**config.mk**
```make
export PLATFORM = ihp-sg13g2
export DESIGN_NAME = alu_arbiter
export DESIGN_NICKNAME = d
export VERILOG_FILES = /design/src/rtl/alu_arbiter.sv
export SDC_FILE = /design/constraint.sdc
export NUM_CORES = 1
export LEC_CHECK = 0
export BUFFER_PORTS_ARGS = -buffer_cell sg13g2_buf_2
export CAP_MARGIN = 20
export CELL_PAD_IN_SITES_DETAIL_PLACEMENT = 1
export CELL_PAD_IN_SITES_GLOBAL_PLACEMENT = 1
export CORE_MARGIN = 25
export CORE_UTILIZATION = 38
export DETAILED_ROUTE_END_ITERATION = 12
export GPL_ROUTABILITY_DRIVEN = 0
export GPL_TIMING_DRIVEN = 0
export HOLD_SLACK_MARGIN = 0.08
export PLACE_DENSITY_LB_ADDON = 0.1
export SYNTH_ARGS = -nofsm -noshare
export SYNTH_HDL_FRONTEND = slang
export SYNTH_SLANG_ARGS = --single-unit
```
**constraint.sdc**
```tcl
create_clock -name i_clk -period 2.9 [get_ports i_clk]
set_clock_uncertainty 0.2 [all_clocks]
set_input_delay 0.435 -clock i_clk [delete_from_list [all_inputs] [get_ports i_clk]]
set_output_delay 0.435 -clock i_clk [all_outputs]
set_load 0.02 [all_outputs]
```
**src/rtl/alu_arbiter.sv**
```systemverilog
// Round-robin arbiter sharing one external combinational ALU between two requesters.
// Operands and opcode are registered; the result returns with {S,Z,C,V} flags and a requester tag.
module alu_arbiter #(
  parameter int              DATA_W = 16,
  parameter int              OP_W   = 4,
  parameter logic [OP_W-1:0] OP_NON = '1
) (
  input  logic              i_clk,
  input  logic              i_rst,
  input  logic              i_req0_valid,
  output logic              o_req0_ready,
  input  logic [DATA_W-1:0] i_req0_a,
  input  logic [DATA_W-1:0] i_req0_b,
  input  logic [OP_W-1:0]   i_req0_op,
  input  logic              i_req1_valid,
  output logic              o_req1_ready,
  input  logic [DATA_W-1:0] i_req1_a,
  input  logic [DATA_W-1:0] i_req1_b,
  input  logic [OP_W-1:0]   i_req1_op,
  output logic [DATA_W-1:0] o_alu_a,
  output logic [DATA_W-1:0] o_alu_b,
  output logic [OP_W-1:0]   o_alu_s,
  input  logic [DATA_W-1:0] i_alu_out,
  input  logic [3:0]        i_alu_flag,
  output logic              o_rsp_valid,
  input  logic              i_rsp_ready,
  output logic              o_rsp_id,
  output logic [DATA_W-1:0] o_rsp_data,
  output logic [3:0]        o_rsp_flag
);

  typedef enum logic [1:0] {S_IDLE, S_EXEC, S_HOLD} state_t;

  state_t            r_state;
  logic              r_last;
  logic              r_id;
  logic [DATA_W-1:0] r_a;
  logic [DATA_W-1:0] r_b;
  logic [OP_W-1:0]   r_op;
  logic              r_rsp_valid;
  logic [DATA_W-1:0] r_rsp_data;
  logic [3:0]        r_rsp_flag;

  logic              w_can_grant;
  logic              w_gnt0;
  logic              w_gnt1;
  logic              w_grant;

  // A new grant is possible when idle, or when the held response is being taken this cycle.
  assign w_can_grant = (r_state == S_IDLE) || ((r_state == S_HOLD) && i_rsp_ready);
  assign w_gnt0      = w_can_grant && i_req0_valid && (!i_req1_valid || r_last);
  assign w_gnt1      = w_can_grant && i_req1_valid && (!i_req0_valid || !r_last);
  assign w_grant     = w_gnt0 || w_gnt1;

  assign o_req0_ready = w_gnt0;
  assign o_req1_ready = w_gnt1;
  assign o_alu_a      = r_a;
  assign o_alu_b      = r_b;
  assign o_alu_s      = (r_state == S_EXEC) ? r_op : OP_NON;
  assign o_rsp_valid  = r_rsp_valid;
  assign o_rsp_id     = r_id;
  assign o_rsp_data   = r_rsp_data;
  assign o_rsp_flag   = r_rsp_flag;

  // NOTE: reset is synchronous, so it lives inside the clocked block and needs no sensitivity entry;
  // every state register uses non-blocking assignment so all of them update together at the edge.
  always_ff @(posedge i_clk) begin
    if (i_rst) begin
      r_state     <= S_IDLE;
      r_last      <= 1'b1;
      r_id        <= 1'b0;
      r_a         <= '0;
      r_b         <= '0;
      r_op        <= OP_NON;
      r_rsp_valid <= 1'b0;
      r_rsp_data  <= '0;
      r_rsp_flag  <= 4'b0000;
    end else begin
      if (w_grant) begin
        r_a    <= w_gnt1 ? i_req1_a  : i_req0_a;
        r_b    <= w_gnt1 ? i_req1_b  : i_req0_b;
        r_op   <= w_gnt1 ? i_req1_op : i_req0_op;
        r_id   <= w_gnt1;
        r_last <= w_gnt1;
      end
      case (r_state)
        S_IDLE: begin
          if (w_grant) r_state <= S_EXEC;
        end
        S_EXEC: begin
          // The ALU leaves its outputs untouched for the idle opcode, so zero them here.
          r_rsp_data  <= (r_op == OP_NON) ? '0 : i_alu_out;
          r_rsp_flag  <= (r_op == OP_NON) ? 4'b0000 : i_alu_flag;
          r_rsp_valid <= 1'b1;
          r_state     <= S_HOLD;
        end
        S_HOLD: begin
          if (i_rsp_ready) begin
            r_rsp_valid <= 1'b0;
            r_state     <= w_grant ? S_EXEC : S_IDLE;
          end
        end
        default: r_state <= S_IDLE;
      endcase
    end
  end

endmodule
```
==> impl_table.tex, run 1 <==
\begin{tabular}{lr}
\hline
Metric & Value \\
\hline
\multicolumn{2}{l}{\textbf{Run}} \\
Count of max-cap constraint violations & 0 \\
\multicolumn{2}{l}{\textbf{Detailed routing}} \\
Metal2 routed wirelength after detailed routing & around 10000 microns \\
Vias per cell & 5.235 \\
WL/cell & 29.30 microns \\
Final wirelength & between 15000 and 20000 microns \\
First-pass DRT Iterations & 4 \\
Routed length on Metal3 & between 7000 and 8000 microns \\
Number of antenna-violating nets in the routed design & 0 \\
Number of design-rule violations left by the first detailed-router iteration & 150 \\
Vias after detailed routing & 3214 \\
Remaining DRCs & 0 \\
Routed Metal4 length & 383 microns \\
\multicolumn{2}{l}{\textbf{STA}} \\
Final Setup Violations & 0 \\
Final period util & a little over 70\% \\
Final worst setup slack & $\sim$800 ps \\
Final-layout setup total negative slack & 0 ps \\
Maximum clock frequency & 0.4754 GHz \\
Number of max-fanout violations in the final report & 1 \\
Pin slew with the least headroom to its limit & 295.1 ps \\
Final count of pins violating max slew & 0 \\
Clock period minus worst slack & approximately 2100 ps \\
Max-slew headroom at the worst pin & 88.23\% \\
Total count of hold-check failures in the final report & 0 \\
Unrepaired setup endpoints after global routing & false \\
\multicolumn{2}{l}{\textbf{Logic synthesis}} \\
Share of synthesized area occupied by flip-flops and latches & 58.25\% \\
Most used flip-flop cell after synthesis & sg13g2\_dfrbpq\_1 \\
Share of synthesized cell area in and, or, nand and nor gates & approximately 12\% \\
Number of warnings printed during yosys synthesis & 1 \\
Library cells used by synthesis & 18 \\
Register bit count reported by yosys & 61 \\
Mapped Area & about 5100 sq um \\
Share of cell area taken by muxes after synthesis & 0\% \\
Gate count of the mapped netlist & just over 300 \\
Fraction of synthesized cell area taken by the top area cell type & 58.25\% \\
Top cells by area, synth & sg13g2\_dfrbpq\_1 (58\%), sg13g2\_a21oi\_1 (12\%), sg13g2\_o21ai\_1 (5.7\%) \\
Area fraction in compound gates after synthesis & a little under a quarter \\
Library cell occupying the most area in the post-synthesis netlist & sg13g2\_dfrbpq\_1 \\
Average instance area after synthesis & $\sim$17 sq um \\
Xor/xnor cell area share of the yosys netlist & 0\% \\
Dominant combinational cell family by area after synthesis & compound AO/OA/AOI/OAI gates \\
\multicolumn{2}{l}{\textbf{Status}} \\
Violations in the final reports & fanout limit \\
Result of the run & complete, but fails checks \\
\multicolumn{2}{l}{\textbf{Layout}} \\
Final core area utilization & 63.80\% \\
Commonest cells after routing, fill and taps aside & sg13g2\_buf\_2 (165), sg13g2\_a21oi\_1 (70), sg13g2\_dfrbpq\_1 (61), sg13g2\_tiehi (61), sg13g2\_dlygate4sd3\_1 (49) \\
Layout cell share with drive strength beyond 1 & between 30\% and 40\% \\
FILL cells & 901 \\
Layout Area Growth over Synthesis & 63.12\% \\
Most common cell after layout, fill and taps aside & sg13g2\_buf\_2 \\
Post-route insts no fill & between 600 and 700 \\
Layout net count & 710 \\
Antenna cells & 0 \\
\multicolumn{2}{l}{\textbf{Worst hold path}} \\
Worst min-delay path endpoint & o\_alu\_b[1] \\
Worst Min Path Start & i\_req0\_b[1] \\
Kind of path behind the tightest hold check & input pin to register \\
Worst Hold Depth & 3 \\
\multicolumn{2}{l}{\textbf{Clock network}} \\
CTS HTree Levels & 4 \\
Cell at the root of the clock tree & sg13g2\_buf\_4 \\
Buffer count from post-CTS setup fixing & 0 \\
Total clock sinks & 61 \\
Clock transition at the registers of the reported paths & $\sim$30 ps \\
Number of buffers on the longest clock path & 2 \\
Number of buffers added by the clock tree synthesis step & 17 \\
Clock tree from TritonCTS & built \\
Insertion delay to the later sink of the worst-skew pair & approximately 330 ps \\
\multicolumn{2}{l}{\textbf{Placement}} \\
Total of buffers placed on input and output ports & roughly 160 \\
DPL Wire Length & 13730 microns \\
Minimum setup slack after placement & about 870 ps \\
Placed cell count & about 550 \\
\multicolumn{2}{l}{\textbf{Setup path}} \\
Top fanout value on the critical path & 5 \\
Worst reg2reg path startpoint & r\_state[1] \\
Reg-to-reg critical path endpoint & o\_alu\_a[3] \\
Required @ worst endpoint & approximately 2300 ps \\
Critical path arrival & about 1500 ps \\
Number of cells on the worst reg-to-reg path & 9 \\
Critical Path End Type & output port \\
Critical Path Start Type & input pin \\
Minimum setup slack among reg-to-reg paths & between 1000 and 1500 ps \\
Category of the most critical setup path & input pin to output port \\
\multicolumn{2}{l}{\textbf{Global routing}} \\
Maximum number of pins on one net before global-route repair & 17 \\
GRT Resource Usage Total & about 8.6\% \\
Global-route wire length before repair & around 26000 microns \\
Initial antenna violation count & 0 \\
Residual overflow from global routing & 0 \\
Number of global-route vias before repair & about 3500 \\
\multicolumn{2}{l}{\textbf{Floorplan}} \\
Area of the die & between 20000 and 30000 sq um \\
Overall die width & 166.2 microns \\
Tap Count & 0 \\
Number of top-level pins & 157 \\
Die Span Y & about 170 microns \\
Initial cell density of the core & between 30\% and 40\% \\
Core outline area & $\sim$13000 sq um \\
\# rows & 30 \\
\multicolumn{2}{l}{\textbf{Power}} \\
Total power per unit cell area & 274.2 nW/um\^{}2 \\
Leak & between 200 and 300 nW \\
Total power & roughly 2.3 mW \\
Worst voltage drop across the vdd grid & between 3 and 4 mV \\
\hline
\end{tabular}
sequential cells by signal, summed over array words and instances, names as in the netlist:
register	cells
o_alu_a	16
o_alu_b	16
o_rsp_data	16
r_last	1
r_op	4
o_rsp_id	1
o_rsp_valid	1
o_rsp_flag	4
r_state	2
synthesized netlist by cell type (all sizes together) (4+ instances only):
| library cell | n |
|---|---|
| a21oi | 70 |
| dfrbpq | 61 |
| nand2 | 38 |
| o21ai | 32 |
| buf | 28 |
| nor2 | 25 |
| a22oi | 24 |
| inv | 6 |
| or2 | 5 |
| nand2b | 4 |
| nand4 | 4 |
area by class of cell:
class / instances / area (sq um) / area share (%)
clock inverter: 3 / 16.33 / 0.1951
inverter: 6 / 32.66 / 0.3902
buffer: 28 / 270.3 / 3.230
tie: 61 / 442.7 / 5.289
clock buffer: 17 / 391.9 / 4.682
sequential: 61 / 2988 / 35.70
multi-input combinational: 208 / 1833 / 21.89
timing repair buffer: 230 / 2395 / 28.61
worst max path at each step:
stage	start	to	slack (ps)	cells after the start
after detailed placement	i_rsp_ready	o_alu_a[8]	870	10
after global routing	i_rsp_ready	o_alu_a[3]	680	11
final	i_rsp_ready	o_req1_ready	800	7
after floorplan	i_rsp_ready	o_req1_ready	1380	4
after CTS	i_rsp_ready	o_req1_ready	770	7
after global placement	i_rsp_ready	o_req1_ready	1110	6
metrics by stage:
stage | hold slack (ps) | instance area, sq um
global route | 80.64 | 8370
finish | 89.90 | 8370
CTS | 80.33 | 8239
floorplan | 101.9 | 5567
detailed placement | 101.3 | 7161
global placement | 93.80 | 6973
timing repair:
item,in CTS,in global routing
gates resized for setup,0,0
hold endpoints to repair,40,8
endpoints found under the setup margin,0,0
hold buffers,41,8
per-layer routing:
metal | GRT usage, % | share of wire, % | vias to the layer above
Metal5 | 0 | 0 | -
Metal4 | 0.1273 | 2.1 | 0
Metal3 | 12.58 | 41 | 51
Metal2 | 22.70 | 57 | 1497
Metal1 | - | - | 1666
critical path, stage by stage:
cell                  delay [ps]
sg13g2_dlygate4sd3_1         350
sg13g2_buf_2                  90
sg13g2_nand2b_1              130
sg13g2_nand4_1               150
sg13g2_inv_1                  90
sg13g2_buf_2                 120
sg13g2_buf_2                 110
power breakdown:
group / switching [mW] / internal (mW) / total (mW)
clock network: 0.246 / 0.418 / 0.664
registers: 0.0262 / 1.23 / 1.25
logic: 0.207 / 0.171 / 0.378
cell families (layout without fill, tap and decap cells):
family                 Yosys count  in the layout
buffers and inverters           34            284
flip-flops                      61             61
AO/OA/AOI/OAI                  127            127
AND/OR/NAND/NOR                 81             81
other                            1             61
Note: power is estimated with default switching activity, not from simulation.
==> run 2: changes to the inputs <==
--- a/config.mk
+++ b/config.mk
@@ -10,7 +10,7 @@
 export CELL_PAD_IN_SITES_DETAIL_PLACEMENT = 1
 export CELL_PAD_IN_SITES_GLOBAL_PLACEMENT = 1
 export CORE_MARGIN = 25
-export CORE_UTILIZATION = 38
+export CORE_UTILIZATION = 32
 export DETAILED_ROUTE_END_ITERATION = 12
 export GPL_ROUTABILITY_DRIVEN = 0
 export GPL_TIMING_DRIVEN = 0
==> constraint.sdc (replaced) <==
create_clock -name i_clk -period 1.8 [get_ports i_clk]
set_clock_uncertainty 0.2 [all_clocks]
set_input_delay 0.27 -clock i_clk [delete_from_list [all_inputs] [get_ports i_clk]]
set_output_delay 0.27 -clock i_clk [all_outputs]
set_load 0.02 [all_outputs]
==> run 2 against run 1 <==
  * The run still ends with fanout limit unresolved
  * Clock-buffer cell count did not move
  * Combinational power up 86%
  * Sequential power is 62% higher
  * Critical endpoint is now o_alu_b[5]
==> impl_table.tex, run 2 (same netlist as run 1, synthesis figures left out) <==
\begin{tabular}{lr}
\hline
Metric & Value \\
\hline
\multicolumn{2}{l}{\textbf{Status}} \\
Result of the run & complete, but fails checks (unchanged) \\
Violations in the final reports & fanout limit (unchanged) \\
\multicolumn{2}{l}{\textbf{Global routing}} \\
Global-route wire length before repair & 28670 microns (was 26100 microns) \\
Maximum number of pins on one net before global-route repair & 17 (unchanged) \\
Residual overflow from global routing & 0 (unchanged) \\
GRT Resource Usage Total & 8.454\% (was 8.566\%) \\
Number of global-route vias before repair & 3797 (was 3462) \\
Initial antenna violation count & 0 (unchanged) \\
\multicolumn{2}{l}{\textbf{Power}} \\
Share of power burned in the clock network & 28.4\% (was 28.9\%) \\
Switching Power & 796.3 uW (was 478.9 uW) \\
Total power per unit cell area & 411.0 nW/um\^{}2 (was 274.2 nW/um\^{}2) \\
Cell internal power dissipation & 3.002 mW (was 1.816 mW) \\
Proportion of power drawn by flip-flops and latches & 53.1\% (was 54.6\%) \\
Total power & 3.798 mW (was 2.295 mW) \\
Worst voltage drop across the vdd grid & 8.853 mV (was 3.523 mV) \\
Combinational share of power & 18.5\% (was 16.5\%) \\
Leak & 417.1 nW (was 295.4 nW) \\
Proportion of total power due to net switching & 20.96\% (was 20.87\%) \\
\multicolumn{2}{l}{\textbf{Clock network}} \\
Buffer count from post-CTS setup fixing & 0 (unchanged) \\
CTS HTree Levels & 4 (unchanged) \\
Clock transition at the registers of the reported paths & 30 ps (about the same) \\
Number of buffers on the longest clock path & 2 (unchanged) \\
Total clock sinks & 61 (unchanged) \\
Number of buffers added by the clock tree synthesis step & 17 (unchanged) \\
Cell at the root of the clock tree & sg13g2\_buf\_4 (unchanged) \\
Insertion delay to the later sink of the worst-skew pair & 330 ps (about the same) \\
Clock tree from TritonCTS & built (unchanged) \\
\multicolumn{2}{l}{\textbf{Detailed routing}} \\
Number of design-rule violations left by the first detailed-router iteration & 200 (was 150) \\
Remaining DRCs & 0 (unchanged) \\
First-pass DRT Iterations & 4 (unchanged) \\
Vias per cell & 5.126 (was 5.235) \\
Final wirelength & 19420 microns (was 17990 microns) \\
Routed Metal4 length & 270 microns (was 383 microns) \\
Metal2 routed wirelength after detailed routing & 11240 microns (was 10220 microns) \\
Max layer used & Metal5 (was Metal4) \\
Routed length on Metal3 & 7898 microns (was 7385 microns) \\
WL/cell & 29.16 microns (was 29.30 microns) \\
Number of antenna-violating nets in the routed design & 0 (unchanged) \\
Vias after detailed routing & 3414 (was 3214) \\
\multicolumn{2}{l}{\textbf{Layout}} \\
Final core area utilization & 58.92\% (was 63.80\%) \\
Layout cell share with drive strength beyond 1 & 28.83\% (was 30.13\%) \\
Most common cell after layout, fill and taps aside & sg13g2\_buf\_2 (unchanged) \\
Layout Area Growth over Synthesis & 80.13\% (was 63.12\%) \\
Final Instance Area & 9243 sq um (was 8370 sq um) \\
Layout net count & 762 (was 710) \\
Commonest cells after routing, fill and taps aside & sg13g2\_buf\_2 (170), sg13g2\_dlygate4sd3\_1 (101), sg13g2\_a21oi\_1 (70) (was sg13g2\_buf\_2 (165), sg13g2\_a21oi\_1 (70), sg13g2\_dfrbpq\_1 (61), sg13g2\_tiehi (61), sg13g2\_dlygate4sd3\_1 (49)) \\
Antenna cells & 0 (unchanged) \\
Post-route insts no fill & 666 (was 614) \\
\multicolumn{2}{l}{\textbf{Floorplan}} \\
Area of the die & 31200 sq um (was 27620 sq um) \\
Core outline area & 15690 sq um (was 13120 sq um) \\
Overall die width & 176.6 microns (was 166.2 microns) \\
Initial cell density of the core & 32.71\% (was 39.11\%) \\
Tap Count & 0 (unchanged) \\
\# rows & 33 (was 30) \\
Die Span Y & 176.6 microns (was 166.2 microns) \\
Number of top-level pins & 157 (unchanged) \\
\multicolumn{2}{l}{\textbf{STA}} \\
Pin slew with the least headroom to its limit & 294.3 ps (was 295.1 ps) \\
Unrepaired setup endpoints after global routing & false (unchanged) \\
Post-route worst hold slack & 118.2 ps (was 89.90 ps) \\
Maximum clock frequency & between 0.5 and 0.6 GHz \\
Final period util & a little over nine tenths \\
Max-slew headroom at the worst pin & 88.26\% (was 88.23\%) \\
Final Setup Violations & 0 (unchanged) \\
Final count of pins violating max slew & 0 (unchanged) \\
Total count of hold-check failures in the final report & 0 (unchanged) \\
Final-layout setup total negative slack & 0 ps (unchanged) \\
Final worst setup slack & 97.25 ps (was 796.4 ps) \\
Clock period minus worst slack & approximately 1700 ps \\
Number of max-fanout violations in the final report & 1 (unchanged) \\
\multicolumn{2}{l}{\textbf{Setup path}} \\
Critical Path End Type & register (was output port) \\
Required @ worst endpoint & 1810 ps (was 2270 ps) \\
Critical Path Start Type & register (was input pin) \\
Top fanout value on the critical path & 8 (was 5) \\
Category of the most critical setup path & register to register (was input pin to output port) \\
Number of cells on the worst reg-to-reg path & 8 (was 9) \\
Critical path arrival & 1720 ps (was 1470 ps) \\
\multicolumn{2}{l}{\textbf{Placement}} \\
DPL Wire Length & 13990 microns (was 13730 microns) \\
Standard cell area after detailed placement & 7161 sq um (unchanged) \\
Total of buffers placed on input and output ports & 155 (unchanged) \\
Minimum setup slack after placement & -107.2 ps (was 871.7 ps) \\
Placed cell count & 545 (unchanged) \\
\multicolumn{2}{l}{\textbf{Worst hold path}} \\
Worst Hold Depth & 2 (was 3) \\
Kind of path behind the tightest hold check & register to register (was input pin to register) \\
\multicolumn{2}{l}{\textbf{Run}} \\
Count of max-cap constraint violations & 0 (unchanged) \\
\hline
\end{tabular}
## run 2: cell count changes in the layout (fill, tap and decap cells not counted)
cell                  change
sg13g2_dlygate4sd3_1     +52
sg13g2_buf_1              -7
sg13g2_buf_2              +5
sg13g2_buf_4              +2
## run 2: critical path, cell delays in order (launching register included)
cell and delay, ps:
sg13g2_dfrbpq_1 180, sg13g2_nand2b_1 100, sg13g2_and3_1 140, sg13g2_buf_2 70
sg13g2_buf_1 190, sg13g2_buf_2 150, sg13g2_o21ai_1 60, sg13g2_a21oi_1 90
sg13g2_dlygate4sd3_1 390
## run 2: routing by layer
metal / up-vias / track usage [%]
Metal5: - / 0
Metal1: 1773 / -
Metal4: 2 / 0
Metal3: 47 / 12.06
Metal2: 1592 / 23.01
## run 2: layout make-up
cell class	instances	area, sq um
Fill cell	1048	6445
Timing Repair Buffer	282	3266
Sequential cell	61	2988
Multi-Input combinational cell	208	1833
Tie cell	61	442.7
Clock buffer	17	391.9
Buffer	28	272.2
Inverter	6	32.66
Clock inverter	3	16.33
## run 2: final timing paths
path,startpoint,to,slack [ps]
worst max-delay path,r_state[1],o_alu_b[5],100
worst min-delay path,o_rsp_id,o_rsp_id,120
worst max register to register,r_state[1],o_alu_b[5],100
worst min register to register,o_rsp_id,o_rsp_id,120
## run 2: power by group through the flow
stage	clock (mW)	combinational (mW)	sequential (mW)
finish	1.08	0.703	2.02
global route	1.16	0.773	2.03
CTS	1.10	0.692	2.02
detailed placement	0	0.542	2.03
global placement	0	0.504	2.03
floorplan	0	0.216	2.09
## run 2: what timing repair did
item                                    in CTS  in global routing
gates resized for setup                      2                  7
hold endpoints to repair                    61                  0
pin swaps                                    0                  0
endpoints found under the setup margin       4                 25
hold buffers                               101                  0
==> run 3: changes to the inputs <==
--- a/config.mk
+++ b/config.mk
@@ -10,12 +10,13 @@
 export CELL_PAD_IN_SITES_DETAIL_PLACEMENT = 1
 export CELL_PAD_IN_SITES_GLOBAL_PLACEMENT = 1
 export CORE_MARGIN = 25
-export CORE_UTILIZATION = 32
+export CORE_UTILIZATION = 38
 export DETAILED_ROUTE_END_ITERATION = 12
 export GPL_ROUTABILITY_DRIVEN = 0
 export GPL_TIMING_DRIVEN = 0
 export HOLD_SLACK_MARGIN = 0.08
 export PLACE_DENSITY_LB_ADDON = 0.1
+export SKIP_LAST_GASP = 1
 export SYNTH_ARGS = -nofsm -noshare
 export SYNTH_HDL_FRONTEND = slang
 export SYNTH_SLANG_ARGS = --single-unit
==> constraint.sdc (replaced) <==
create_clock -name i_clk -period 2.13 [get_ports i_clk]
set_clock_uncertainty 0.2 [all_clocks]
set_input_delay 0.3195 -clock i_clk [delete_from_list [all_inputs] [get_ports i_clk]]
set_output_delay 0.3195 -clock i_clk [all_outputs]
set_load 0.02 [all_outputs]
==> run 3 against run 2 <==
  * The run still ends with fanout limit unresolved
  * Worst setup slack got worse by 38 ps
  * First-iteration DRC count increased by 30%
  * Cell area decreased by 1.3%
  * Final cell count decreased by 0.90%
  * Worst hold slack got worse by 1.3 ps
  * Global-route usage increased by 1.9 points
  * Die area decreased by 11%
  * Clock-buffer cell count unchanged
  * Total power decreased by 15%
  * Clock power decreased by 15%
  * Sequential power decreased by 15%
  * Critical endpoint is now o_alu_a[9]
==> impl_table.tex, run 3 (same netlist as run 1, synthesis figures left out) <==
\begin{tabular}{lr}
\hline
Metric & Value \\
\hline
\multicolumn{2}{l}{\textbf{Global routing}} \\
Global-route wire length before repair & 31480 microns (was 28670 microns) \\
Residual overflow from global routing & 0 (unchanged) \\
Number of global-route vias before repair & 3890 (was 3797) \\
Maximum number of pins on one net before global-route repair & 17 (unchanged) \\
GRT Resource Usage Total & 10.37\% (was 8.454\%) \\
Initial antenna violation count & 0 (unchanged) \\
\multicolumn{2}{l}{\textbf{STA}} \\
Post-route worst hold slack & 116.9 ps (was 118.2 ps) \\
Number of max-fanout violations in the final report & 1 (unchanged) \\
Clock period minus worst slack & between 2000 and 2500 ps \\
Final period util & 97.20\% \\
Final worst setup slack & 59.65 ps (was 97.25 ps) \\
Final-layout setup total negative slack & 0 ps (unchanged) \\
Unrepaired setup endpoints after global routing & true (was false) \\
Final Setup Violations & 0 (unchanged) \\
Final count of pins violating max slew & 0 (unchanged) \\
Pin slew with the least headroom to its limit & 289.4 ps (was 294.3 ps) \\
Maximum clock frequency & around 0.48 GHz \\
Total count of hold-check failures in the final report & 0 (unchanged) \\
Max-slew headroom at the worst pin & 88.46\% (was 88.26\%) \\
\multicolumn{2}{l}{\textbf{Detailed routing}} \\
Routed length on Metal3 & 8259 microns (was 7898 microns) \\
Vias after detailed routing & 3593 (was 3414) \\
Final wirelength & 21320 microns (was 19420 microns) \\
Remaining DRCs & 0 (unchanged) \\
Vias per cell & 5.444 (was 5.126) \\
WL/cell & 32.30 microns (was 29.16 microns) \\
Number of design-rule violations left by the first detailed-router iteration & 259 (was 200) \\
Max layer used & Metal4 (was Metal5) \\
Metal2 routed wirelength after detailed routing & 12570 microns (was 11240 microns) \\
Number of antenna-violating nets in the routed design & 0 (unchanged) \\
First-pass DRT Iterations & 4 (unchanged) \\
Routed Metal4 length & 491 microns (was 270 microns) \\
\multicolumn{2}{l}{\textbf{Clock network}} \\
Insertion delay to the later sink of the worst-skew pair & 330 ps (about the same) \\
Number of buffers on the longest clock path & 2 (unchanged) \\
Number of buffers added by the clock tree synthesis step & 17 (unchanged) \\
CTS HTree Levels & 4 (unchanged) \\
Clock tree from TritonCTS & built (unchanged) \\
Cell at the root of the clock tree & sg13g2\_buf\_4 (unchanged) \\
Clock transition at the registers of the reported paths & 30 ps (about the same) \\
Total clock sinks & 61 (unchanged) \\
\multicolumn{2}{l}{\textbf{Power}} \\
Leak & 259.0 nW (was 417.1 nW) \\
Share of power burned in the clock network & 28.4\% (about the same) \\
Cell internal power dissipation & 2.528 mW (was 3.002 mW) \\
Proportion of power drawn by flip-flops and latches & 52.9\% (was 53.1\%) \\
Switching Power & 704.4 uW (was 796.3 uW) \\
Total power per unit cell area & 354.3 nW/um\^{}2 (was 411.0 nW/um\^{}2) \\
Combinational share of power & 18.6\% (was 18.5\%) \\
Proportion of total power due to net switching & 21.79\% (was 20.96\%) \\
Worst voltage drop across the vdd grid & 6.339 mV (was 8.853 mV) \\
\multicolumn{2}{l}{\textbf{Setup path}} \\
Category of the most critical setup path & input pin to register (was register to register) \\
Cell seen most often among critical-path stages & sg13g2\_buf\_2 (unchanged) \\
Cell class contributing the biggest share of worst-path delay & buffers and inverters (unchanged) \\
Critical Path Start Type & input pin (was register) \\
Number of cells on the worst reg-to-reg path & 8 (unchanged) \\
Critical Path End Type & register (unchanged) \\
Top fanout value on the critical path & 8 (unchanged) \\
Logic depth of the worst setup path including buffers & 10 (was 8) \\
Cells along the critical path & dlygate4sd3\_1, buf\_2, nand2b\_1, nand4\_1, buf\_2, buf\_1, buf\_2, nand2\_1, a21oi\_1, dlygate4sd3\_1 (was nand2b\_1, and3\_1, buf\_2, buf\_1, buf\_2, o21ai\_1, a21oi\_1, dlygate4sd3\_1) \\
Critical path arrival & 2080 ps (was 1720 ps) \\
CP max stage cell & sg13g2\_dlygate4sd3\_1 (unchanged) \\
Required @ worst endpoint & 2140 ps (was 1810 ps) \\
Crit-path max cell delay & 410 ps (was 390 ps) \\
Number of buffer and inverter stages on the critical path & 6 (was 4) \\
\multicolumn{2}{l}{\textbf{Status}} \\
Result of the run & complete, but fails checks (unchanged) \\
Violations in the final reports & fanout limit (unchanged) \\
\multicolumn{2}{l}{\textbf{Floorplan}} \\
Tap Count & 0 (unchanged) \\
Area of the die & 27620 sq um (was 31200 sq um) \\
Number of top-level pins & 157 (unchanged) \\
Initial cell density of the core & 39.11\% (was 32.71\%) \\
\# rows & 30 (was 33) \\
Core outline area & 13120 sq um (was 15690 sq um) \\
Die Span Y & 166.2 microns (was 176.6 microns) \\
Overall die width & 166.2 microns (was 176.6 microns) \\
\multicolumn{2}{l}{\textbf{Layout}} \\
Antenna cells & 0 (unchanged) \\
Post-route insts no fill & 660 (was 666) \\
Layout Area Growth over Synthesis & 77.83\% (was 80.13\%) \\
Final core area utilization & 69.56\% (was 58.92\%) \\
Layout cell share with drive strength beyond 1 & 28.33\% (was 28.83\%) \\
Layout net count & 756 (was 762) \\
Commonest cells after routing, fill and taps aside & sg13g2\_buf\_2 (167), sg13g2\_dlygate4sd3\_1 (95), sg13g2\_a21oi\_1 (70) (was sg13g2\_buf\_2 (170), sg13g2\_dlygate4sd3\_1 (101), sg13g2\_a21oi\_1 (70)) \\
FILL cells & 850 (was 1048) \\
Most common cell after layout, fill and taps aside & sg13g2\_buf\_2 (unchanged) \\
\multicolumn{2}{l}{\textbf{Worst hold path}} \\
Kind of path behind the tightest hold check & register to register (unchanged) \\
Worst Hold Depth & 2 (unchanged) \\
\multicolumn{2}{l}{\textbf{Run}} \\
Count of max-cap constraint violations & 0 (unchanged) \\
\multicolumn{2}{l}{\textbf{Placement}} \\
DPL Wire Length & 13730 microns (was 13990 microns) \\
Minimum setup slack after placement & 217.2 ps (was -107.2 ps) \\
Placed cell count & 545 (unchanged) \\
Total of buffers placed on input and output ports & 155 (unchanged) \\
\hline
\end{tabular}
-- run 3: changes by cell type in the layout (fill, tap and decap cells not counted) --
cell,before,now
sg13g2_dlygate4sd3_1,101,95
sg13g2_buf_1,34,39
sg13g2_buf_2,170,167
sg13g2_buf_4,3,1
-- run 3: worst paths after layout --
check	startpoint	end	slack, ps
max reg2reg	r_state[1]	o_alu_a[9]	330
max	i_rsp_ready	o_alu_a[9]	60
min reg2reg	o_rsp_id	o_rsp_id	120
min	o_rsp_id	o_rsp_id	120
-- run 3: power by group through the flow --
stage | Sequential, mW | Combinational [mW] | Clock, mW
floorplan | 1.76 | 0.183 | 0
global placement | 1.72 | 0.421 | 0
detailed placement | 1.72 | 0.453 | 0
CTS | 1.71 | 0.575 | 0.922
global route | 1.72 | 0.652 | 0.980
finish | 1.71 | 0.603 | 0.919
-- run 3: tightest hold or removal path, stage by stage, from the launching register on --
cell and delay [ps]:
sg13g2_dfrbpq_1 180, sg13g2_a21oi_1 70, sg13g2_nor2_1 40
-- run 3: area by class of cell --
cell class / count / area, sq um / area share [%]
Timing Repair Buffer: 276 / 3150 / 34.52
Sequential cell: 61 / 2988 / 32.75
Multi-Input combinational cell: 208 / 1833 / 20.08
Tie cell: 61 / 442.7 / 4.852
Clock buffer: 17 / 391.9 / 4.295
Buffer: 28 / 270.3 / 2.963
Inverter: 6 / 32.66 / 0.3579
Clock inverter: 3 / 16.33 / 0.1790
-- run 3: metal layers --
metal   track usage (%)  vias to the layer above
Metal5                0                        -
Metal3            14.23                       85
Metal4          0.09551                        0
Metal1                -                     1760
Metal2            28.81                     1748
-- run 3: through the flow --
| stage | cell area, sq um | power (mW) |
|---|---|---|
| final | 9125 | 3.233 |
| after CTS | 9121 | 3.203 |
| after global placement | 6973 | 2.137 |
| after floorplan | 5567 | 1.947 |
| after global routing | 9125 | 3.351 |
| after detailed placement | 7161 | 2.173 |
-- run 3: repair_timing --
action	4_1_cts	5_1_grt
hold buffers	95	0
endpoints found under the setup margin	0	7
resized for setup	0	2
hold endpoints to repair	58	0
setup buffers	0	0
